[src/rtl/dmem_arbiter.sv]
// Arbitrates data_memory between the core load/store port (fixed priority) and a DMA port,
// with a starvation counter that forces one DMA beat. Optional perf counters: DMEM_ARB_PERF_EN.
module dmem_arbiter #(
  parameter int ADDR_WIDTH   = 32,
  parameter int DATA_WIDTH   = 32,
  parameter int STARVE_LIMIT = 4
) (
  input  logic                  clk,
  input  logic                  rst,
  input  logic                  core_mem_read,
  input  logic                  core_mem_write,
  input  logic [ADDR_WIDTH-1:0] core_addr,
  input  logic [DATA_WIDTH-1:0] core_wdata,
  input  logic [1:0]            core_ls_type,
  input  logic                  core_unsigned,
  output logic [DATA_WIDTH-1:0] core_rdata,
  output logic                  core_stall,
  input  logic                  dma_valid,
  input  logic                  dma_write,
  input  logic [ADDR_WIDTH-1:0] dma_addr,
  input  logic [DATA_WIDTH-1:0] dma_wdata,
  input  logic [1:0]            dma_ls_type,
  input  logic                  dma_unsigned,
  output logic                  dma_ready,
  output logic                  dma_rvalid,
  output logic [DATA_WIDTH-1:0] dma_rdata,
  output logic [ADDR_WIDTH-1:0] mem_addr,
  output logic [DATA_WIDTH-1:0] mem_write_data,
  output logic                  mem_read,
  output logic                  mem_write,
  output logic [1:0]            load_store_type,
  output logic                  load_unsigned,
  input  logic [DATA_WIDTH-1:0] mem_read_data,
  output logic [31:0]           perf_core_stalls,
  output logic [31:0]           perf_dma_beats
);
  localparam int CW = $clog2(STARVE_LIMIT + 1);

  typedef enum logic {PRI_CORE, FORCE_DMA} state_t;

  state_t          state, state_nxt;
  logic [CW-1:0]   starve_cnt;
  logic            core_req, grant_dma, stall_raw, refused, handshake, at_limit;

  assign core_req   = core_mem_read | core_mem_write;
  assign at_limit   = (starve_cnt == CW'(STARVE_LIMIT - 1));
  assign core_rdata = mem_read_data;
  assign handshake  = dma_valid & dma_ready;

  always_comb begin
    grant_dma       = 1'b0;
    stall_raw       = 1'b0;
    state_nxt       = PRI_CORE;
    mem_addr        = core_addr;
    mem_write_data  = core_wdata;
    load_store_type = core_ls_type;
    load_unsigned   = core_unsigned;
    mem_read        = core_mem_read;
    mem_write       = core_mem_write;
    case (state)
      PRI_CORE:  grant_dma = dma_valid & ~core_req;
      FORCE_DMA: begin
        grant_dma = dma_valid;
        stall_raw = core_req & dma_valid;
      end
      default:   grant_dma = 1'b0;
    endcase
    refused = dma_valid & ~grant_dma;
    if (refused && at_limit) state_nxt = FORCE_DMA;
    if (grant_dma) begin
      mem_addr        = dma_addr;
      mem_write_data  = dma_wdata;
      load_store_type = dma_ls_type;
      load_unsigned   = dma_unsigned;
      mem_read        = ~dma_write;
      mem_write       = dma_write;
    end
    // Strobes and handshakes are held off for the whole reset pulse, not just at the edge.
    dma_ready  = grant_dma & ~rst;
    core_stall = stall_raw & ~rst;
    if (rst) begin
      mem_read  = 1'b0;
      mem_write = 1'b0;
    end
  end

  always_ff @(posedge clk or posedge rst) begin
    if (rst) begin
      state      <= PRI_CORE;
      starve_cnt <= '0;
      dma_rvalid <= 1'b0;
      dma_rdata  <= '0;
    end else begin
      state      <= state_nxt;
      dma_rvalid <= handshake & ~dma_write;
      if (handshake && !dma_write) dma_rdata <= mem_read_data;
      if (!dma_valid || handshake || (refused && at_limit)) starve_cnt <= '0;
      else if (refused)                                      starve_cnt <= starve_cnt + 1'b1;
    end
  end

`ifdef DMEM_ARB_PERF_EN
  always_ff @(posedge clk or posedge rst) begin
    if (rst) begin
      perf_core_stalls <= '0;
      perf_dma_beats   <= '0;
    end else begin
      if (core_stall && perf_core_stalls != 32'hFFFF_FFFF) perf_core_stalls <= perf_core_stalls + 32'd1;
      if (handshake && perf_dma_beats != 32'hFFFF_FFFF)    perf_dma_beats   <= perf_dma_beats + 32'd1;
    end
  end
`else
  assign perf_core_stalls = '0;
  assign perf_dma_beats   = '0;
`endif

endmodule

[config.mk]
export PLATFORM = asap7
export DESIGN_NAME = dmem_arbiter
export DESIGN_NICKNAME = d
export VERILOG_FILES = /design/src/rtl/dmem_arbiter.sv
export SDC_FILE = /design/constraint.sdc
export NUM_CORES = 1
export LEC_CHECK = 0
export BUFFER_PORTS_ARGS = -buffer_cell BUFx3_ASAP7_75t_R
export CAP_MARGIN = 5
export CORE_AREA = 0.5 0.5 12.2 12.4
export CORNER = BC
export CTS_CLUSTER_SIZE = 40
export DETAILED_ROUTE_END_ITERATION = 8
export DIE_AREA = 0 0 12.7 12.9
export PLACE_DENSITY_LB_ADDON = 0.08
export SLEW_MARGIN = 20
export SYNTH_ARGS = -nofsm -noshare
export SYNTH_HDL_FRONTEND = slang
export SYNTH_SLANG_ARGS = --single-unit
[constraint.sdc]
# times in ps, capacitances in fF
create_clock -name clk -period 620 [get_ports clk]
set_clock_uncertainty 5 [all_clocks]
set_input_delay 62 -clock clk [delete_from_list [all_inputs] [get_ports clk]]
set_output_delay 62 -clock clk [all_outputs]
set_load 3 [all_outputs]
==> impl_metrics.env, run 1 <==
export IMPL_required_ps=553
export IMPL_yosysTopAreaCell="DFFASRHQNx1"
export IMPL_syn_area_um2=46.9
export IMPL_cts_buffers=5
export IMPL_ios=372
export IMPL_initial_utilization_pct=34.8
export IMPL_ys_types=22
export IMPL_track_usage_pct=11.0
export IMPL_min_path_type="reg -> reg"
export IMPL_diodes=0
export IMPL_clkPwrFrac_pct=14.4
export IMPL_leakage_nw=38.9
export IMPL_cts_setup_buffers=0
export IMPL_worstPathArrival_ps=314
export IMPL_startpoint_type="flip-flop"
export IMPL_crit_chain="OAI21x1 > NAND2x1 > BUFx3 > AO21x1 > BUFx3"
export IMPL_internal_power_mw=0.238
export IMPL_drt_pass1_iterations=4
export IMPL_slowest_delay_ps=63
export IMPL_finalHoldViolCount=0
export IMPL_io_buffers=307
export IMPL_worst_pin_slew_ps=177
export IMPL_max_slew_margin_pct=44.7
export IMPL_ir_worst_vdd_mv=1.65
export IMPL_synth_area_leaders="DFFASRHQNx1 30%, BUFx2 20%, AND3x1 13%"
export IMPL_die_h_um=12.9
export IMPL_ys_ff_latch=37
export IMPL_synth_warnings=1
export IMPL_grt_use_m2_pct=22.3
export IMPL_num_rows=43
export IMPL_grtUsagem4_pct=6.59
export IMPL_cts_buffer_depth=2
export IMPL_top_usage_layer="M2"
export IMPL_cts_resized=0
export IMPL_first_global_vias=4915
export IMPL_yosysTopAreaCellShare_pct=29.9
export IMPL_critPathMostFrequentCell="BUFx3"
export IMPL_die_w_um=12.7
export IMPL_drv_slew=0
export IMPL_seqPwrFrac_pct=29.5
export IMPL_finalSetupViolCount=0
export IMPL_timing_fmax_ghz=2.63
export IMPL_design_core_area_um2=135
export IMPL_totalWireLength_mm=1.57
export IMPL_grt_pass1_wl_mm=2.36
export IMPL_fin_crit_ps=381
export IMPL_htreeDepth=2
export IMPL_cp_slowest_cell="OAI21x1"
export IMPL_ys_seq_area_share_pct=29.9
export IMPL_cp_num_buf_inv=2
export IMPL_power_mw=0.383
export IMPL_hpwl_mm=1.23
export IMPL_clock_latency_ps=41
export IMPL_syn2layout_area_growth_pct=52.5
export IMPL_drt_iter0_drc=104
export IMPL_num_vias=5131
export IMPL_overflow=0
export IMPL_drc=0
export IMPL_cts_root_buf="BUFx4"
export IMPL_p_sw_mw=0.144
export IMPL_drive_gt1_share_pct=50.3
export IMPL_powerDensity_nw_per_um2=5350
export IMPL_critical_path_class="reg -> out"
export IMPL_maxCapViolCount=0
export IMPL_drtAntennaViolNets=0
export IMPL_end_kind="primary output"
export IMPL_power_share_switching_pct=37.8
export IMPL_cts_sink_count=37
export IMPL_final_nets=885
export IMPL_p_comb_share_pct=56.1
export IMPL_fin_setup_tns_ps=0
export IMPL_dieArea_um2=164
export IMPL_wire_per_inst_um=1.97
export IMPL_syn_avg_cell_area_um2=0.109
export IMPL_netlist_instances=431
export IMPL_cts_tree="done"
export IMPL_rsz0062_at_grt="false"
export IMPL_post_drt_via_cell_ratio=6.41
export IMPL_grt_max_degree=79
export IMPL_gp_congestion=0.639
export IMPL_holdBufCountCts=0
export IMPL_path_max_fanout=69
export IMPL_finalCritPeriodShare_pct=61.4
export IMPL_status="completed"
export IMPL_grt_use_m3_pct=20.5
export IMPL_cp_top_family="compound AO/OA/AOI/OAI gates"
export IMPL_clkTransAtPathRegs_ps=17
final timing paths:
check                              start                end  slack (ps)  cells after the start
max                                state  mem_write_data[7]         239                      5
min                        starve_cnt[2]              state          38                      1
max reg2reg                        state      dma_rdata[12]         391                      3
min reg2reg                starve_cnt[2]              state          38                      1
max in group asynchronous            rst      dma_rdata[18]         510                      2
min in group asynchronous            rst       dma_rdata[0]          66                      2
sequential cells by signal (all words and copies together), names as in the netlist:
| signal | cells |
|---|---|
| dma_rdata | 32 |
| starve_cnt | 3 |
| dma_rvalid | 1 |
| state | 1 |
final cells by class:
class / count / area, µm²
Clock buffer: 5 / 0.510
Clock inverter: 3 / 0.248
Fill cell: 810 / 63.4
Inverter: 40 / 1.76
Multi-Input combinational cell: 219 / 20.9
Sequential cell: 37 / 14.0
Tap cell: 86 / 2.51
Tie cell: 101 / 4.42
Timing Repair Buffer: 309 / 27.0
logic make-up (layout without fill, tap and decap cells):
logic type | Yosys count | count (layout) | synth area share, %
other cells | 2 | 101 | 0.187
buf+inv | 173 | 357 | 25.2
simple gates | 112 | 112 | 23.3
flops | 37 | 37 | 29.9
compound gates | 107 | 107 | 21.3
cells in the final DEF, fill, tap and decap left out, drive strengths merged:
cell type,instances
NAND2,1
OR2,1
AO32,1
OA21,34
AND2,3
INV,43
AO21,69
BUF,314
DFFASRHQN,37
OR5,32
OA211,1
TIEHI,37
OAI21,1
AO221,1
AND3,70
AND4,5
TIELO,64
power by group through the flow:
stage	clock network (mW)	registers, mW	logic (mW)
floorplan	0	0.114	0.131
global placement	0	0.115	0.214
detailed placement	0	0.115	0.215
CTS	0.0559	0.113	0.215
global route	0.0587	0.114	0.223
finish	0.0550	0.113	0.215
synth_stat cells:
master / number
OA21x2: 34
BUFx6f: 2
TIEHIx1: 1
BUFx3: 2
OA211x2: 1
INVx1: 40
TIELOx1: 1
AND3x4: 1
OAI21x1: 1
BUFx12f: 1
OR5x1: 32
OR2x2: 1
AO221x1: 1
DFFASRHQNx1: 37
BUFx2: 128
AO21x1: 69
NAND2x1: 1
AND3x1: 69
AND4x2: 1
AND2x2: 3
AO32x1: 1
AND4x1: 4
through the flow:
stage / util (%) / std cells / instance area, µm² / hold WS, ps / worst slack, ps
after floorplan: - / 530 / 51.2 / 36.6 / 332
after global placement: 52.4 / 792 / 70.7 / 37.9 / 258
after detailed placement: 52.4 / 792 / 70.7 / 37.8 / 255
after CTS: 53.0 / 800 / 71.4 / 38.0 / 257
after global routing: 53.0 / 800 / 71.4 / 39.2 / 240
final: 53.0 / 800 / 71.4 / 37.6 / 239
metal layers:
layer | wire, µm | vias up
M6 | 0 | 0
M3 | 672 | 554
M7 | 0 | -
M5 | 155 | 0
M4 | 233 | 216
M2 | 513 | 2493
M1 | - | 1868
worst register-to-register path: cells and delay by family (launching register included):
| family | cells | stage delay [ps] |
|---|---|---|
| DFF | 1 | 49 |
| AOI/OAI and AO/OA | 2 | 111 |
| and+or+nand+nor | 1 | 61 |
(Power assumes the default switching activity.)
==> run 2, diff against run 1 <==
Settings changed: CORE_AREA 0.5 0.5 12.2 12.4 to unset, CORE_MARGIN set to 0.5, CORE_UTILIZATION set to 35, DIE_AREA 0 0 12.7 12.9 to unset.
Clock period 620 ps to 330 ps, I/O delays scaled along.
==> run 2 against run 1 <==
Wire length decreased by 1.6%; setup slack lost 180 ps; non-clock buffer count rose by 5; via count up 0.76%; count of clock-buffer cells in the layout is 1 higher; die area decreased by 3.6%; sequential cell count unchanged; critical path type unchanged; largest cell class unchanged.
==> impl_metrics.env, run 2 (synthesis results as in run 1) <==
export IMPL_status="completed"
export IMPL_gp_congestion=0.583
export IMPL_final_common_cell="BUFx3"
export IMPL_cts_root_buf="BUFx4"
export IMPL_multi_input_area_um2=21.0
export IMPL_worst_pin_slew_ps=113
export IMPL_worstPathArrival_ps=229
export IMPL_required_ps=292
export IMPL_startpoint_type="flip-flop"
export IMPL_power_mw=0.731
export IMPL_pre_cts_slack_ps=108
export IMPL_largest_registers="dma_rdata: 32 flops, starve_cnt: 3 flops"
export IMPL_end_kind="primary output"
export IMPL_initial_utilization_pct=35.9
export IMPL_wl_m3_um=670
export IMPL_final_fill_count=768
export IMPL_max_slew_margin_pct=64.5
export IMPL_path_max_fanout=71
export IMPL_slowest_delay_ps=49
export IMPL_drv_slew=0
export IMPL_track_usage_pct=11.4
export IMPL_fin_crit_ps=267
export IMPL_diodes=0
export IMPL_finalSetupViolCount=0
export IMPL_critical_path_class="reg -> out"
export IMPL_cp_slowest_cell="DFFASRHQNx1"
export IMPL_leakage_nw=39.6
export IMPL_drt_pass1_iterations=4
export IMPL_clock_latency_ps=41
export IMPL_num_rows=42
export IMPL_ios=372
export IMPL_ir_worst_vdd_mv=3.04
export IMPL_largest_register_ffs=32
export IMPL_regMostFlops="dma_rdata"
export IMPL_powerDensity_nw_per_um2=10200
export IMPL_crit_chain="OAI21x1 > BUFx6f > AND3x1 > AO21x1 > BUFx3"
export IMPL_seqCellArea_um2=14.0
export IMPL_setup_slack_ps=63.4
export IMPL_cts_sink_count=37
export IMPL_num_vias=5170
export IMPL_cts_tree="done"
export IMPL_drc=0
export IMPL_cts_buffer_depth=2
export IMPL_fin_setup_tns_ps=0
export IMPL_cts_buffers=5
export IMPL_final_nets=890
export IMPL_holdBufCountCts=0
export IMPL_grt_max_degree=72
export IMPL_cts_setup_buffers=0
export IMPL_dr_wl_m4_um=217
export IMPL_m2_length_um=522
export IMPL_post_drt_via_cell_ratio=6.45
export IMPL_totalWireLength_mm=1.55
export IMPL_drive_gt1_share_pct=50.6
export IMPL_mostFrequentLayoutCells="312 x BUFx3, 69 x AND3x1, 69 x AO21x1, 64 x TIELOx1, 40 x INVx1"
export IMPL_timing_fmax_ghz=3.75
export IMPL_wire_per_inst_um=1.93
export IMPL_io_buffers=307
export IMPL_finalCritPeriodShare_pct=80.8
export IMPL_overflow=0
export IMPL_rsz0062_at_grt="false"
export IMPL_htreeDepth=2
export IMPL_syn2layout_area_growth_pct=53.7
export IMPL_min_path_type="in -> reg"
export IMPL_hpwl_mm=1.21
export IMPL_grt_pass1_wl_mm=2.40
export IMPL_cts_resized=0
export IMPL_maxCapViolCount=0
export IMPL_finalHoldViolCount=0
export IMPL_die_h_um=12.6
export IMPL_ff2ff_path_depth=4
export IMPL_drtAntennaViolNets=0
export IMPL_clkTransAtPathRegs_ps=18
export IMPL_die_w_um=12.6
export IMPL_hold_path_depth=3
export IMPL_first_global_vias=5000
export IMPL_design_core_area_um2=130
export IMPL_drt_iter0_drc=100
export IMPL_dieArea_um2=158
-- run 2: cell types whose count changed in the layout (fill, tap and decap cells not counted) --
cell,before,now
BUFx3,309,312
BUFx6f,0,2
BUFx12,0,1
INVx1,39,40
INVx2,1,0
INVx3,2,1
INVx5,1,0
NAND2x1,1,0
NAND2x2,0,1
-- run 2: final timing paths --
path,from,to,slack [ps]
max reg2reg,state,dma_rdata[21],110
min in group asynchronous,rst,state,50
max,state,mem_write_data[4],63
min,mem_read_data[6],dma_rdata[6],20
min reg2reg,starve_cnt[2],state,39
max in group asynchronous,rst,dma_rdata[13],230
-- run 2: area by class of cell --
class,instances,share of cell area (%)
repair buffers,314,38.3
multi-input cells,219,29.1
flip-flops and latches,37,19.5
tie cells,101,6.13
well taps,84,3.40
inverters,40,2.43
clock buffers,6,1.03
clock inverters,1,0.101
-- run 2: layer usage --
metal / vias up / global-route usage (%) / part of all wire [%]
M7: - / 0 / 0
M6: 0 / 0 / 0
M5: 0 / 5.59 / 9.0
M4: 211 / 5.96 / 14
M3: 573 / 21.0 / 43
M2: 2509 / 23.8 / 34
M1: 1877 / - / -
-- run 2: power breakdown --
part | internal [mW] | switching (mW)
sequential | 0.200 | 0.0123
clock | 0.0583 | 0.0564
combinational | 0.207 | 0.198
-- run 2: through the flow --
step / hold WS, ps / std cells / utilization [%] / cell area (µm²)
2_1_floorplan: 36.6 / 530 / - / 51.2
3_3_place_gp: 40.4 / 795 / 54.6 / 71.2
3_5_place_dp: 41.7 / 795 / 54.6 / 71.2
4_1_cts: 19.8 / 802 / 55.2 / 72.0
5_1_grt: 19.0 / 802 / 55.2 / 72.0
6_report: 19.7 / 802 / 55.2 / 72.0
-- run 2: worst max-delay path: cells and delay by family (launching register included) --
kind	cells	cell delay, ps
DFF	1	49
buffers and inverters	2	44
AOI/OAI and AO/OA	2	35
and+or+nand+nor	1	28
==> run 3, diff against run 2 <==
Settings changed: CORE_AREA set to 0.5 0.5 12.3 12.5, CORE_MARGIN 0.5 to unset, CORE_UTILIZATION 35 to unset, DIE_AREA set to 0 0 12.8 13.
Clock period 330 ps to 265 ps, I/O delays scaled along.
==> run 3 against run 2 <==
Sequential cell count is the same; clock power grew 21%; non-clock buffer count grew 1; sequential share of layout area is essentially flat; combinational power grew 24%; cell area is essentially flat; hold slack lost 7.0 ps; utilization shrank 3.5 points; critical endpoint is now mem_read; largest power group unchanged.
==> impl_metrics.env, run 3 (synthesis results as in run 1) <==
export IMPL_cts_sink_count=37
export IMPL_num_vias=5111
export IMPL_drv_slew=0
export IMPL_track_usage_pct=10.5
export IMPL_top_usage_layer="M2"
export IMPL_drtAntennaViolNets=0
export IMPL_drive_gt1_share_pct=50.6
export IMPL_worst_pin_slew_ps=104
export IMPL_finalSetupViolCount=0
export IMPL_end_kind="primary output"
export IMPL_largest_registers="dma_rdata: 32 flops, starve_cnt: 3 flops"
export IMPL_maxCapViolCount=0
export IMPL_io_buffers=307
export IMPL_largest_register_ffs=32
export IMPL_mostFrequentLayoutCells="315 x BUFx3, 69 x AND3x1, 69 x AO21x1, 64 x TIELOx1, 40 x INVx1"
export IMPL_diodes=0
export IMPL_ios=372
export IMPL_finalCritPeriodShare_pct=93.6
export IMPL_status="completed"
export IMPL_first_global_vias=4850
export IMPL_clock_latency_ps=40
export IMPL_post_drt_via_cell_ratio=6.33
export IMPL_cts_setup_buffers=0
export IMPL_drc=0
export IMPL_path_max_fanout=34
export IMPL_worstPathArrival_ps=216
export IMPL_syn2layout_area_growth_pct=53.8
export IMPL_grt_use_m2_pct=23.5
export IMPL_powerDensity_nw_per_um2=12600
export IMPL_power_mw=0.905
export IMPL_timing_fmax_ghz=4.03
export IMPL_initial_utilization_pct=33.7
export IMPL_clkTransAtPathRegs_ps=18
export IMPL_htreeDepth=2
export IMPL_required_ps=234
export IMPL_regMostFlops="dma_rdata"
export IMPL_overflow=0
export IMPL_grt_max_degree=37
export IMPL_rsz0062_at_grt="false"
export IMPL_totalWireLength_mm=1.51
export IMPL_hpwl_mm=1.20
export IMPL_seqCellArea_um2=14.0
export IMPL_cts_buffer_depth=2
export IMPL_cts_root_buf="BUFx4"
export IMPL_min_path_type="in -> reg"
export IMPL_startpoint_type="flip-flop"
export IMPL_dieArea_um2=166
export IMPL_placedCellCount=800
export IMPL_fin_crit_ps=248
export IMPL_drt_pass1_iterations=4
export IMPL_final_cells=808
export IMPL_critical_path_class="reg -> out"
export IMPL_multi_input_area_um2=20.9
export IMPL_final_common_cell="BUFx3"
export IMPL_final_core_util_pct=51.8
export IMPL_final_fill_count=813
export IMPL_drt_iter0_drc=94
export IMPL_die_h_um=13
export IMPL_fin_setup_tns_ps=0
export IMPL_cts_buffers=5
export IMPL_grt_pass1_wl_mm=2.28
export IMPL_final_nets=891
export IMPL_ir_worst_vdd_mv=3.24
export IMPL_grt_use_m3_pct=17.8
export IMPL_num_rows=44
export IMPL_gp_congestion=0.615
export IMPL_max_slew_margin_pct=67.5
export IMPL_cts_resized=0
export IMPL_grtUsagem4_pct=5.93
export IMPL_design_core_area_um2=139
export IMPL_whs_ps=12.7
export IMPL_die_w_um=12.8
export IMPL_wire_per_inst_um=1.87
export IMPL_holdBufCountCts=0
export IMPL_leakage_nw=39.4
export IMPL_finalHoldViolCount=0
export IMPL_cts_tree="done"
[run 3: cell count changes in the layout (fill, tap and decap cells not counted)]
cell,delta
NAND2x1,+1
BUFx6f,-2
NAND2x2,-1
BUFx8,+1
BUFx2,+1
BUFx3,+3
BUFx12,-1
[run 3: worst paths after layout]
| check | cells past startpoint | endpoint | start | slack [ps] |
|---|---|---|---|---|
| worst max-delay path | 5 | mem_read | state | 17 |
| worst min-delay path | 3 | dma_rdata[1] | mem_read_data[1] | 13 |
| worst max register to register | 3 | dma_rdata[17] | state | 80 |
| worst min register to register | 1 | state | starve_cnt[2] | 40 |
| max in group asynchronous | 3 | dma_rdata[24] | rst | 161 |
| min in group asynchronous | 2 | starve_cnt[2] | rst | 15 |
[run 3: worst max-delay path, cell delays in order (launching register included)]
cell and delay, ps:
DFFASRHQNx1 49, OAI21x1 18, BUFx3 33, AND3x4 34, AO32x1 22, BUFx3 16
[run 3: power by group]
group	total [mW]	leakage, nW	internal, mW	switching, mW
clock	0.139	0.625	0.0689	0.0705
sequential	0.264	4.38	0.248	0.0153
combinational	0.502	34.4	0.257	0.245
total	0.905	39.4	0.574	0.331
[run 3: layer usage]
metal  part of all wire (%)  wire length, µm
M2                       34              513
M3                       40              608
M4                       16              236
M5                       10              152
M6                        0                0
M7                        0                0
[run 3: through the flow]
step	area [µm²]	setup WS [ps]
after floorplan	51.2	29.6
after global placement	71.3	41.2
after detailed placement	71.3	40.3
after CTS	72.1	16.1
after global routing	72.1	7.66
final	72.1	17.1
[run 3: area by class of cell]
class / instances / share of cell area [%]
clock inverters: 1 / 0.101
repair buffers: 315 / 38.2
clock buffers: 7 / 1.05
tie cells: 101 / 6.13
multi-input cells: 219 / 29.0
inverters: 40 / 2.43
well taps: 88 / 3.56
flip-flops and latches: 37 / 19.5
